File: src/rtl/poly_cmd_scheduler_pkg.sv
// ---------------------------------------------------------------------------
// poly_cmd_scheduler_pkg
// Shared definitions for the polynomial accelerator command sequencer:
//   - command word layout (field offsets/widths)
//   - opcode encoding
//   - response status codes
//   - sequencer state encoding
// ---------------------------------------------------------------------------
package poly_cmd_scheduler_pkg;

  // Command word layout: [15:14] op, [13:11] slot, [10:6] degree+1, [5:0] reserved
  localparam int CMD_W      = 16;
  localparam int CMD_OP_LSB = 14;
  localparam int OP_W       = 2;
  localparam int CMD_A_LSB  = 11;
  localparam int CMD_N_LSB  = 6;
  localparam int N_W        = 5;

  localparam int STATUS_W   = 5;
  localparam int RESULT_W   = 32;

  typedef enum logic [OP_W-1:0] {
    OP_STP = 2'b00,
    OP_EVP = 2'b01,
    OP_CLR = 2'b10,
    OP_ILL = 2'b11
  } op_e;

  // Scheduler-generated status codes; anything above ST_TIMEOUT comes from an engine
  localparam logic [STATUS_W-1:0] ST_OK      = 5'd0;
  localparam logic [STATUS_W-1:0] ST_ILLEGAL = 5'd1;
  localparam logic [STATUS_W-1:0] ST_EMPTY   = 5'd2;
  localparam logic [STATUS_W-1:0] ST_ZERO_N  = 5'd3;
  localparam logic [STATUS_W-1:0] ST_TIMEOUT = 5'd4;

  typedef enum logic [2:0] {
    S_IDLE    = 3'd0,
    S_DECODE  = 3'd1,
    S_RUN_STP = 3'd2,
    S_RUN_EVP = 3'd3,
    S_RESP    = 3'd4
  } state_e;

  function automatic op_e cmd_op(input logic [CMD_W-1:0] cmd);
    return op_e'(cmd[CMD_OP_LSB +: OP_W]);
  endfunction

  function automatic logic [N_W-1:0] cmd_n(input logic [CMD_W-1:0] cmd);
    return cmd[CMD_N_LSB +: N_W];
  endfunction

endpackage

File: src/rtl/poly_cmd_scheduler_slot_table.sv
// ---------------------------------------------------------------------------
// poly_slot_table
// Per-slot bookkeeping: one valid bit and one stored degree+1 (N) per slot.
// Ports:
//   clk, rst         clock, asynchronous active-low reset (clears every slot)
//   wr_en/wr_addr/wr_n   mark slot valid and store its N
//   clr_en/clr_addr      invalidate a slot (stored N left as is, it is unreachable)
//   rd_addr -> rd_valid, rd_n   combinational read
// ---------------------------------------------------------------------------
module poly_slot_table #(
  parameter int NSLOT = 8,
  parameter int NW    = 5,
  localparam int AW   = $clog2(NSLOT)
) (
  input  logic          clk,
  input  logic          rst,
  input  logic          wr_en,
  input  logic [AW-1:0] wr_addr,
  input  logic [NW-1:0] wr_n,
  input  logic          clr_en,
  input  logic [AW-1:0] clr_addr,
  input  logic [AW-1:0] rd_addr,
  output logic          rd_valid,
  output logic [NW-1:0] rd_n
);

  logic          valid_reg [NSLOT];
  logic [NW-1:0] n_reg     [NSLOT];

  genvar gi;
  generate
    for (gi = 0; gi < NSLOT; gi++) begin : g_slot
      always_ff @(posedge clk or negedge rst) begin
        if (!rst) begin
          valid_reg[gi] <= 1'b0;
          n_reg[gi]     <= '0;
        end else if (wr_en && (wr_addr == AW'(gi))) begin
          // A store always wins; re-storing a valid slot simply overwrites it
          valid_reg[gi] <= 1'b1;
          n_reg[gi]     <= wr_n;
        end else if (clr_en && (clr_addr == AW'(gi))) begin
          valid_reg[gi] <= 1'b0;
        end
      end
    end
  endgenerate

  assign rd_valid = valid_reg[rd_addr];
  assign rd_n     = n_reg[rd_addr];

endmodule

File: src/rtl/poly_cmd_scheduler.sv
// ---------------------------------------------------------------------------
// poly_cmd_scheduler
// Command sequencer for the polynomial evaluation accelerator. Accepts one
// command at a time, decodes it, launches the store (STP) or evaluate (EVP)
// engine, steers the shared data-FIFO pop to the running engine, watches the
// engine with a watchdog, and returns one {result,status} response.
// Ports:
//   clk, rst                    clock, asynchronous active-low reset
//   cmd_valid/cmd_data/cmd_ready   command handshake (ready only when idle)
//   start_stp/start_evp/abort   one-cycle engine control pulses
//   A, N                        registered slot address and degree+1 to engines
//   rd_req_stp/rd_req_evp -> en_rd_data   data-FIFO pop mux
//   done_*/status_*/result_evp  engine completion inputs
//   rsp_valid/rsp_ready/result/status     response handshake
// ---------------------------------------------------------------------------
module poly_cmd_scheduler
  import poly_cmd_scheduler_pkg::*;
#(
  parameter int NSLOT   = 8,
  parameter int TIMEOUT = 1024,
  localparam int AW     = $clog2(NSLOT)
) (
  input  logic                clk,
  input  logic                rst,
  input  logic                cmd_valid,
  input  logic [CMD_W-1:0]    cmd_data,
  output logic                cmd_ready,
  output logic                start_stp,
  output logic                start_evp,
  output logic                abort,
  output logic [AW-1:0]       A,
  output logic [N_W-1:0]      N,
  input  logic                rd_req_stp,
  input  logic                rd_req_evp,
  output logic                en_rd_data,
  input  logic                done_stp,
  input  logic                done_evp,
  input  logic [STATUS_W-1:0] status_stp,
  input  logic [RESULT_W-1:0] result_evp,
  input  logic [STATUS_W-1:0] status_evp,
  output logic                rsp_valid,
  input  logic                rsp_ready,
  output logic [RESULT_W-1:0] result,
  output logic [STATUS_W-1:0] status
);

  localparam int             WDW    = $clog2(TIMEOUT);
  localparam logic [WDW-1:0] WD_MAX = WDW'(TIMEOUT - 1);

  state_e                state_reg, state_next;
  op_e                   op_reg, op_next;
  logic [AW-1:0]         slot_reg, slot_next;     // slot field of the latched command
  logic [N_W-1:0]        deg_reg, deg_next;       // N field of the latched command
  logic [AW-1:0]         a_reg, a_next;
  logic [N_W-1:0]        n_reg, n_next;
  logic [WDW-1:0]        wd_reg, wd_next;
  logic [RESULT_W-1:0]   result_reg, result_next;
  logic [STATUS_W-1:0]   status_reg, status_next;
  logic                  start_stp_reg, start_stp_next;
  logic                  start_evp_reg, start_evp_next;
  logic                  abort_reg, abort_next;

  logic                  tbl_wr_en, tbl_clr_en, tbl_rd_valid;
  logic [N_W-1:0]        tbl_rd_n;

  // Reserved command bits carry no meaning
  logic                  unused_rsvd;
  assign unused_rsvd = ^cmd_data[CMD_N_LSB-1:0];

  poly_slot_table #(
    .NSLOT (NSLOT),
    .NW    (N_W)
  ) u_slot_table (
    .clk      (clk),
    .rst      (rst),
    .wr_en    (tbl_wr_en),
    .wr_addr  (a_reg),
    .wr_n     (n_reg),
    .clr_en   (tbl_clr_en),
    .clr_addr (slot_reg),
    .rd_addr  (slot_reg),
    .rd_valid (tbl_rd_valid),
    .rd_n     (tbl_rd_n)
  );

  always_ff @(posedge clk or negedge rst) begin
    if (!rst) begin
      state_reg     <= S_IDLE;
      op_reg        <= OP_STP;
      slot_reg      <= '0;
      deg_reg       <= '0;
      a_reg         <= '0;
      n_reg         <= '0;
      wd_reg        <= '0;
      result_reg    <= '0;
      status_reg    <= '0;
      start_stp_reg <= 1'b0;
      start_evp_reg <= 1'b0;
      abort_reg     <= 1'b0;
    end else begin
      state_reg     <= state_next;
      op_reg        <= op_next;
      slot_reg      <= slot_next;
      deg_reg       <= deg_next;
      a_reg         <= a_next;
      n_reg         <= n_next;
      wd_reg        <= wd_next;
      result_reg    <= result_next;
      status_reg    <= status_next;
      start_stp_reg <= start_stp_next;
      start_evp_reg <= start_evp_next;
      abort_reg     <= abort_next;
    end
  end

  always_comb begin
    state_next     = state_reg;
    op_next        = op_reg;
    slot_next      = slot_reg;
    deg_next       = deg_reg;
    a_next         = a_reg;
    n_next         = n_reg;
    wd_next        = wd_reg;
    result_next    = result_reg;
    status_next    = status_reg;
    start_stp_next = 1'b0;
    start_evp_next = 1'b0;
    abort_next     = 1'b0;
    tbl_wr_en      = 1'b0;
    tbl_clr_en     = 1'b0;

    unique case (state_reg)
      S_IDLE: begin
        if (cmd_valid) begin
          op_next    = cmd_op(cmd_data);
          slot_next  = cmd_data[CMD_A_LSB +: AW];
          deg_next   = cmd_n(cmd_data);
          state_next = S_DECODE;
        end
      end

      S_DECODE: begin
        result_next = '0;
        wd_next     = '0;
        unique case (op_reg)
          OP_STP: begin
            if (deg_reg == '0) begin
              status_next = ST_ZERO_N;
              state_next  = S_RESP;
            end else begin
              a_next         = slot_reg;
              n_next         = deg_reg;
              start_stp_next = 1'b1;
              state_next     = S_RUN_STP;
            end
          end
          OP_EVP: begin
            if (!tbl_rd_valid) begin
              status_next = ST_EMPTY;
              state_next  = S_RESP;
            end else begin
              // Evaluation uses the degree recorded when the slot was stored
              a_next         = slot_reg;
              n_next         = tbl_rd_n;
              start_evp_next = 1'b1;
              state_next     = S_RUN_EVP;
            end
          end
          OP_CLR: begin
            tbl_clr_en  = 1'b1;
            status_next = ST_OK;
            state_next  = S_RESP;
          end
          default: begin
            status_next = ST_ILLEGAL;
            state_next  = S_RESP;
          end
        endcase
      end

      S_RUN_STP: begin
        // done is checked before the watchdog so a last-cycle done still completes
        if (done_stp) begin
          tbl_wr_en   = (status_stp == ST_OK);
          status_next = status_stp;
          result_next = '0;
          state_next  = S_RESP;
        end else if (wd_reg == WD_MAX) begin
          abort_next  = 1'b1;
          status_next = ST_TIMEOUT;
          result_next = '0;
          state_next  = S_RESP;
        end else begin
          wd_next = wd_reg + 1'b1;
        end
      end

      S_RUN_EVP: begin
        if (done_evp) begin
          status_next = status_evp;
          result_next = result_evp;
          state_next  = S_RESP;
        end else if (wd_reg == WD_MAX) begin
          abort_next  = 1'b1;
          status_next = ST_TIMEOUT;
          result_next = '0;
          state_next  = S_RESP;
        end else begin
          wd_next = wd_reg + 1'b1;
        end
      end

      S_RESP: begin
        if (rsp_ready) begin
          state_next = S_IDLE;
        end
      end

      default: begin
        state_next = S_IDLE;
      end
    endcase
  end

  assign cmd_ready  = (state_reg == S_IDLE);
  assign rsp_valid  = (state_reg == S_RESP);
  assign en_rd_data = ((state_reg == S_RUN_STP) && rd_req_stp) ||
                      ((state_reg == S_RUN_EVP) && rd_req_evp);
  assign start_stp  = start_stp_reg;
  assign start_evp  = start_evp_reg;
  assign abort      = abort_reg;
  assign A          = a_reg;
  assign N          = n_reg;
  assign result     = result_reg;
  assign status     = status_reg;

endmodule
File: config.mk
export PLATFORM = ihp-sg13g2
export DESIGN_NAME = poly_cmd_scheduler
export DESIGN_NICKNAME = d
export VERILOG_FILES = /design/src/rtl/poly_cmd_scheduler_pkg.sv /design/src/rtl/poly_cmd_scheduler_slot_table.sv /design/src/rtl/poly_cmd_scheduler.sv
export SDC_FILE = /design/constraint.sdc
export NUM_CORES = 1
export LEC_CHECK = 0
export BUFFER_PORTS_ARGS = -buffer_cell sg13g2_buf_1
export CORE_UTILIZATION = 50
export CTS_CLUSTER_SIZE = 7
export DETAILED_ROUTE_END_ITERATION = 10
export PLACE_DENSITY = 0.75
export SLEW_MARGIN = 0
export SYNTH_ARGS = -nofsm -noshare
export SYNTH_HDL_FRONTEND = slang
export SYNTH_SLANG_ARGS = --single-unit
File: constraint.sdc
create_clock -name clk -period 1.7 [get_ports clk]
set_clock_uncertainty 0.05 [all_clocks]
set_input_delay 0.085 -clock clk [delete_from_list [all_inputs] [get_ports clk]]
set_output_delay 0.085 -clock clk [all_outputs]
set_load 0.01 [all_outputs]
After elaboration in Yosys (flattened, before gate mapping)
Cells that the tools add are included.
{ "classes": {"addsub": 1, "n_mul": 0, "div_mod_pow": 0, "n_lt_le_gt_ge": 1, "eq_ne": 29, "shift": 0, "muxes": 66, "n_bitwise": 1, "reduce_logical": 40} }
{ "op_table": {"columns": ["operator", "n"], "rows": [
  ["$mux 32", 3],
  ["$pmux 32 s3", 1],
  ["$mux 5", 9],
  ["$mux 1", 31],
  ["$mux 10", 3],
  ["$pmux 10 s3", 1],
  ["$pmux 5 s3", 2],
  ["$eq 3x3->1 const B", 9],
  ["$mux 3", 9],
  ["$eq 3x2->1 const B", 6],
  ["$logic_and 1x1->1", 18],
  ["$reduce_bool 2->1", 9],
  ["$bmux 5 s3", 1],
  ["$pmux 3 s5", 1],
  ["$pmux 3 s2", 2],
  ["$add 10x1->10 const B", 1],
  ["$eq 10x10->1 const B", 1],
  ["$logic_not 5->1", 2],
  ["$ne 2x2->1 const B", 5],
  ["$pmux 5 s2", 1],
  ["$eq 3x1->1 const B", 3],
  ["$logic_not 3->1", 3],
  ["$ne 3x3->1 const B", 2],
  ["$reduce_and 3->1", 2],
  ["12 further kinds", 13]
]} }
{ "word_totals": {"regBits": 119, "latchBits": 0, "ramBits": 0, "rom_bits": 0, "inputBits": 66, "out_inout_bits": 51, "elab_cells": 166, "mem_count": 0} }

Depth between registers and ports, before layout
Gate-level depths: netlist of the first run.
{ "depth": {"word_depth": 7, "ltp_mapped": 9, "ltp_nobuf": 5} }

By module
Synthesis of the first run repeated with hierarchy kept, for this count alone.
{ "unflattened": {"hier_cells": 476, "area_unflattened_um2": 9988.0} }
{ "by_module_without_submodules": {"columns": ["mod", "instances", "cells_each", "area_per_inst_um2", "seq_area_each_um2"], "rows": [
  ["poly_cmd_scheduler", 1, 328, 5885.6, 3478.2],
  ["poly_slot_table", 1, 148, 4102.4, 2351.5]
]} }

Least setup slack after synthesis of the first run
No wires, ideal clock.
{ "synth_path": {"path_type": "register -> register", "start": "register slot_reg[1]", "end": "register a_reg[2], in the netlist A[2]", "arrival_time_ns": 1.056, "slack_ns": 0.474, "path_stages_with_launch": 8, "synth_period_minus_slack_ns": 1.226, "path_cell_list": "dfrbpq_1 buf_2 mux4_1 a22oi_1 buf_2 nand2_1 buf_4 mux2_1"} }
{ "synth_via": {"elab_chain_len": 6} }
{ "synth_lines": {"columns": ["element", "line", "text"], "rows": [
  ["start: declaration", "poly_cmd_scheduler.sv:52", "logic [AW-1:0] slot_reg, slot_next;"],
  ["start signal: assignment", "poly_cmd_scheduler.sv:103", "slot_reg <= slot_next;"],
  ["$not 3->4 (not written as such)", "poly_cmd_scheduler_slot_table.sv:48", "assign rd_valid = valid_reg[rd_addr];"],
  ["$bmux 1 s3", "poly_cmd_scheduler_slot_table.sv:48", null],
  ["$mux 1 (not written as such) (2 in series)", "poly_cmd_scheduler_slot_table.sv:48", null],
  ["$ne 2x2->1 (no source line)", null, null],
  ["$reduce_and 4->1 (no source line)", null, null],
  ["end signal: assignment", "poly_cmd_scheduler.sv:105", "a_reg <= a_next;"],
  ["end: declaration", "poly_cmd_scheduler.sv:54", "logic [AW-1:0] a_reg, a_next;"]
]} }
Every way passes these cells. The select of a mux whose other input is x is not followed.
A chain may end at the register's enable or synchronous reset.

Final worst setup path of the first run
{ "layout_path": {"start": "register wd_reg[0]", "end": "register status_reg[2], in the netlist status[2]"} }
{ "layout_via": {"elab_chain_len": 4} }
{ "layout_lines": {"columns": ["element", "line", "text"], "rows": [
  ["start: declaration", "poly_cmd_scheduler.sv:56", "logic [WDW-1:0] wd_reg, wd_next;"],
  ["start signal: assignment", "poly_cmd_scheduler.sv:107", "wd_reg <= wd_next;"],
  ["$eq 10x10->1 *", "poly_cmd_scheduler.sv:188, poly_cmd_scheduler.sv:203", null],
  ["$mux 5 *", null, null],
  ["$mux 5 (on tied branches)", null, null],
  ["$pmux 5 s3 *", null, null],
  ["end signal: assignment", "poly_cmd_scheduler.sv:109", "status_reg <= status_next;"],
  ["end: declaration", "poly_cmd_scheduler.sv:58", "logic [STATUS_W-1:0] status_reg, status_next;"]
]} }
Mark *: on every way between the ends. The rest lies on a longest branch, timed or not.

==> impl_metrics.py, run 1 <==
metrics = {
    "status": {
        "failed_checks": "max-fanout violations",
        "status": "finished with violations",
    },
    "die": {
        "io_pins": 117,
        "initial_core_util_pct": 51.99,
        "die_area_um2": 31000,
        "die_w_um": 176.1,
        "rows": 36,
        "core_um2": 19140,
        "tap_cells": 0,
        "dieHeight_um": 176.1,
    },
    "global_routing": {
        "antenna_found_initial": 0,
        "grt_usage_pct": 10.58,
        "first_global_vias": 4819,
        "grt-ovfl-total": 0,
        "grt_pass1_wl_mm": 36.53,
        "grt_max_degree": 17,
    },
    "layout": {
        "area_growth_pct": 33.19,
        "fin_nets": 778,
        "antenna_cells": 0,
        "drive_gt1_share_pct": 10.29,
        "largest_reg_flops": 40,
    },
    "clock_network": {
        "cts_tree": "built",
        "clk-insertion-delay-late_ns": 0.37,
        "cts.sinks": 119,
        "clock_path_buffers": 3,
        "cts_made_buffers": 49,
        "cts_root_buf": "buf_8",
        "clkTransAtPathRegs_ns": 0.02,
        "cts-htree-levels": 5,
    },
    "routing": {
        "wire_per_inst_um": 33.69,
        "drtAntennaViolNets": 0,
        "vias_per_cell": 6.656,
        "drt-total-wl_mm": 24.22,
        "num_vias": 4786,
        "dr.pass1.iters": 4,
        "drtIter0Drc": 311,
        "drc": 0,
    },
    "yosys": {
        "yosysUniqueCellTypes": 34,
        "avgSynthCellArea_um2": 21.04,
        "synth_top_area_share_pct": 58.60,
        "yosysTopAreaCell": "dfrbpq_1",
        "ys_seq_area_share_pct": 58.60,
        "ys_ff_latch": 119,
        "syn_inst": 473,
        "syn_area_um2": 9950,
        "synthTopCellsByArea": "dfrbpq_1 (59%), mux2_1 (11%), mux4_1 (4.6%)",
        "ys_warn_count": 1,
        "syn_nets": 539,
    },
    "sta": {
        "max_freq_mhz": 607.8,
        "fin_crit_ns": 1.645,
        "fin_crit_sh_pct": 96.79,
        "drv_fanout": 1,
        "finalSetupViolations": 0,
        "final_max_slew_viol_count": 0,
        "setup_slack_ns": 0.05463,
        "tns_ns": 0,
        "rsz0062_at_grt": "false",
        "worstMarginPinSlew_ns": 0.3998,
        "hold_viol": 0,
        "relSlewSlack_pct": 84.05,
    },
    "pwr": {
        "comb_power_share_pct": 19.1,
        "p_sw_share_pct": 23.21,
        "pwr_density_cell_nw_per_um2": 826.8,
        "pwr-share-seq_pct": 44.8,
        "pwr-share-clk_pct": 36.0,
        "peakVddDrop_v": 0.007439,
        "power.internal_mw": 8.413,
        "p_leak_nw": 490.9,
        "p_switching_mw": 2.543,
    },
    "setup_path": {
        "crit_buf_inv": 2,
        "crit_slowest_cell": "dlygate4sd3_1",
        "critPathLaunchType": "flop",
        "crit_path_cell_trace": "and4_1 > nand4_1 > buf_1 > nand3_1 > o21ai_1 > nand4_1 > dlygate4sd3_1",
        "cp-end-kind": "flop",
        "critPathMaxFanout": 8,
        "slowest_delay_ns": 0.38,
        "worstPathRequired_ns": 1.89,
        "cp_top_family": "simple AND/OR/NAND/NOR gates",
        "worstPathArrival_ns": 1.84,
        "path_common_cell": "nand4_1",
        "criticalPathCategory": "reg -> reg",
    },
    "placed_design": {
        "port_buffers": 110,
        "place_hpwl_mm": 14.60,
        "gp_congestion": 0.4809,
        "pre_cts_slack_ns": 0.2278,
    },
    "flow_run": {
        "drv_cap": 0,
    },
    "hold_path": {
        "min_path_type": "in -> reg",
    },
}
## path summary, 6_finish.rpt
path / slack (ns) / endpoint / from / cells after the start
max: 0.05 / status[2] / wd_reg[0] / 7
min in group asynchronous: 0.15 / u_slot_table.valid_reg[3] / rst / 2
min: 0.1 / status[0] / status_stp[0] / 4
max reg2reg: 0.05 / status[2] / wd_reg[0] / 7
max in group asynchronous: 1.01 / result[0] / rst / 3
min reg2reg: 0.24 / u_slot_table.valid_reg[5] / u_slot_table.valid_reg[5] / 2
## layer usage
metal   routed length [um]  vias to the layer above  track usage [%]
Metal1                   -                     2254                -
Metal2               12540                     2278            27.75
Metal3                9744                      250            14.79
Metal4                1927                        4            1.428
Metal5                   9                        -                0
## layout make-up
| class | count | area, um^2 |
|---|---|---|
| inverters | 49 | 266.7 |
| fillers | 792 | 5886 |
| flip-flops and latches | 119 | 5831 |
| multi-input cells | 266 | 3449 |
| clock inverters | 9 | 48.99 |
| repair buffers | 227 | 2152 |
| clock buffers | 49 | 1504 |
## worst min-delay path: stages
cell and delay [ns]:
buf_1 0.07, a221oi_1 0.10, nand3b_1 0.13, o21ai_1 0.07
## power by group through the flow
stage               Combinational [mW]  Clock, mW  Sequential (mW)
floorplan                         1.43          0             4.83
global placement                  1.86          0             4.89
detailed placement                1.89          0             4.90
CTS                               2.02       3.91             4.89
global route                      2.26       4.11             4.96
finish                            2.10       3.95             4.91
## placed cells by master (no fill, tap or decap), types with 2 or more instances in the layout
master         netlist  final
a21o_1               5      4
a21oi_1             14     13
a21oi_2              1      2
a221oi_1             2      2
a22oi_1             38     38
and2_1               6      6
and3_1               2      2
buf_1               17    165
buf_16               0     16
buf_2                8      8
buf_8                3     33
dfrbpq_1           119    118
dlygate4sd3_1        0     54
inv_1               49     58
mux2_1              58     58
mux4_1              12     12
nand2_1             21     21
nand2_2              3      3
nand2b_1            10      8
nand2b_2             2      4
nand3_1             24     24
nand3b_1             3      3
nand4_1              5      5
nor2_1              13     12
nor2_2               1      2
nor2b_1             10     10
nor3_1               5      5
nor4_1               3      3
nor4_2               2      2
o21ai_1             19     19
or2_1                3      3
## logic make-up (layout without fill, tap and decap cells)
logic type | count (synthesis) | count (layout) | synth area share (%)
AO/OA/AOI/OAI | 79 | 79 | 8.229
multiplexers | 70 | 70 | 15.17
buffers and inverters | 88 | 334 | 6.967
AND/OR/NAND/NOR | 117 | 117 | 11.03
flip-flops | 119 | 119 | 58.60
## what timing repair did
| item | 4_1_cts | 5_1_grt |
|---|---|---|
| setup endpoints to repair | 0 | 9 |
| hold buffers | 54 | 0 |
| hold endpoints to repair | 49 | 0 |
| resized for setup | 0 | 8 |
| setup buffers | 0 | 1 |
## Yosys cell counts (all sizes together)
| cell | number |
|---|---|
| or4 | 1 |
| mux4 | 12 |
| nor2b | 10 |
| and3 | 3 |
| a221oi | 2 |
| nand4 | 5 |
| nand2b | 12 |
| a21o | 5 |
| and4 | 1 |
| a21oi | 15 |
| and2 | 6 |
| or2 | 3 |
| nor2 | 14 |
| inv | 49 |
| nand3 | 24 |
| a22oi | 38 |
| nor3 | 6 |
| nand3b | 3 |
| dfrbpq | 119 |
| nand2 | 24 |
| nor4 | 5 |
| mux2 | 58 |
| buf | 39 |
| o21ai | 19 |
## stage by stage
stage          area (um^2)  cells  total power [mW]  util, %  hold slack [ns]
2_1_floorplan         9950    473             6.267        -           0.1320
3_3_place_gp         10780    606             6.743    56.34           0.2256
3_5_place_dp         10780    606             6.798    56.34           0.2266
4_1_cts              13220    718             10.82    69.07          0.01306
5_1_grt              13250    719             11.33    69.25          0.07941
6_report             13250    719             10.96    69.25          0.09645
(Power assumes the default switching activity.)
==> run 2, diff against run 1 <==
--- a/config.mk
+++ b/config.mk
@@ -9,7 +9,7 @@
 export CORE_UTILIZATION = 50
 export CTS_CLUSTER_SIZE = 7
 export DETAILED_ROUTE_END_ITERATION = 10
-export PLACE_DENSITY = 0.75
+export PLACE_DENSITY = 0.84
 export SLEW_MARGIN = 0
 export SYNTH_ARGS = -nofsm -noshare
 export SYNTH_HDL_FRONTEND = slang
==> run 2 against run 1 <==
Net effect: the run still ends with max-fanout violations unresolved; hold slack got worse by 0.074 ns; design area decreased by 0.68%; combinational power about the same; die area unchanged; highest routed layer is now Metal4; power decreased by 0.27%.
==> impl_metrics.py, run 2 (synthesis results as in run 1) <==
metrics = {
    "status": {
        "status": "finished with violations",
        "failed_checks": "max-fanout violations",
    },
    "setup_path": {
        "rr_worst_depth": 8,
        "criticalPathCategory": "reg -> reg",
        "worstPathArrival_ns": 1.82,
        "r2r_end": "status[3]",
        "worstPathRequired_ns": 1.87,
        "critPathLaunchType": "flop",
        "rr_startpoint": "state_reg[0]",
        "cp-end-kind": "flop",
        "rrSetupSlack_ns": 0.05,
        "critPathMaxFanout": 8,
    },
    "layout": {
        "final_common_cell": "buf_1",
        "largest_reg_flops": 40,
        "antenna_cells": 0,
        "final_cell_mix": "buf_1 (164), dfrbpq_1 (118), mux2_1 (58)",
        "area_growth_pct": 32.28,
        "fin_nets": 771,
        "fill_cells": 741,
        "drive_gt1_share_pct": 9.831,
        "layout.cells.non_filler": 712,
    },
    "sta": {
        "finalSetupViolations": 0,
        "relSlewSlack_pct": 83.82,
        "fin_crit_sh_pct": 96.96,
        "hold_viol": 0,
        "drv_fanout": 1,
        "final_max_slew_viol_count": 0,
        "worstMarginPinSlew_ns": 0.4056,
        "setup_slack_ns": 0.05164,
        "max_freq_mhz": 606.7,
        "fin_crit_ns": 1.648,
    },
    "clock_network": {
        "cts.sinks": 119,
        "clk-insertion-delay-late_ns": 0.36,
        "cts_tree": "built",
        "cts_made_buffers": 49,
        "clock_path_buffers": 3,
        "cts-htree-levels": 5,
        "cts_root_buf": "buf_8",
        "clkTransAtPathRegs_ns": 0.02,
    },
    "pwr": {
        "peakVddDrop_v": 0.01351,
        "pwr_density_cell_nw_per_um2": 830.2,
        "p_leak_nw": 505.9,
        "p_total_mw": 10.93,
    },
    "die": {
        "die_area_um2": 31000,
        "core_um2": 19140,
        "tap_cells": 0,
        "rows": 36,
        "die_w_um": 176.1,
        "dieHeight_um": 176.1,
        "initial_core_util_pct": 51.99,
        "io_pins": 117,
    },
    "flow_run": {
        "drv_cap": 0,
    },
    "routing": {
        "drtAntennaViolNets": 0,
        "dr.pass1.iters": 5,
        "drc": 0,
        "vias_per_cell": 6.795,
        "drt-total-wl_mm": 24.44,
        "drtIter0Drc": 435,
        "num_vias": 4838,
        "wire_per_inst_um": 34.33,
    },
    "global_routing": {
        "antenna_found_initial": 0,
        "grt-ovfl-total": 0,
        "first_global_vias": 4906,
        "grt_usage_pct": 10.70,
        "grt_pass1_wl_mm": 37.19,
        "grt_max_degree": 17,
    },
    "placed_design": {
        "place_hpwl_mm": 14.68,
        "port_buffers": 110,
        "placed_cells_incl_taps": 603,
        "gp_congestion": 0.4731,
        "pre_cts_slack_ns": 0.2534,
    },
    "hold_path": {
        "min_path_type": "in -> async",
    },
}
==> run 2: final cells by class <==
type,instances,area [um^2],area share [%]
clock inverters,9,48.99,0.3722
repair buffers,220,2072,15.74
clock buffers,49,1504,11.43
flip-flops and latches,119,5831,44.31
multi-input cells,266,3436,26.11
inverters,49,268.5,2.040
==> run 2: through the flow <==
stage | util [%] | TNS (ns) | cell area (um^2) | hold WS [ns]
after global placement | 56.24 | 0 | 10760 | 0.2239
after detailed placement | 56.24 | 0 | 10760 | 0.2267
after global routing | 68.77 | -0.05725 | 13160 | 0.03646
after floorplan | - | 0 | 9950 | 0.1320
after CTS | 68.62 | 0 | 13130 | 0.008221
final | 68.77 | 0 | 13160 | 0.02223
==> run 2: critical path: stages (launching register included) <==
cell and delay (ns):
dfrbpq_1 0.23, buf_2 0.14, nand2_1 0.13, nor2_2 0.14, buf_4 0.16, buf_1 0.10
a22oi_1 0.08, dlygate4sd3_1 0.41, o21ai_1 0.06
==> run 2: report_power, final <==
| part | internal (mW) | switching (mW) | total (mW) |
|---|---|---|---|
| Combinational | 1.01 | 1.09 | 2.10 |
| Sequential | 4.58 | 0.339 | 4.92 |
| Clock | 2.80 | 1.11 | 3.91 |
==> run 2: how the worst max path moves through the flow <==
stage                 to          from  slack, ns  cells after the start
5_1_grt        status[2]     op_reg[1]      -0.06                      7
4_1_cts        status[3]  state_reg[1]       0.05                      8
3_3_place_gp        A[0]   slot_reg[2]       0.28                      4
3_5_place_dp        N[1]     op_reg[1]       0.25                      5
2_1_floorplan       A[2]   slot_reg[1]       0.47                      7
6_report       status[3]  state_reg[0]       0.05                      8
==> run 2: timing repair <==
item,4_1_cts,5_1_grt
setup buffers,0,1
setup endpoints to repair,0,3
endpoints found under the hold margin,48,0
hold buffers,50,0
resized for setup,0,7
==> run 2: per-layer routing <==
metal	vias up	global-route usage [%]	part of all wire, %	wire (um)
Metal5	-	0	0	0
Metal4	0	1.734	10	2436
Metal3	313	14.45	39	9602
Metal2	2293	28.42	51	12400
Metal1	2232	-	-	-
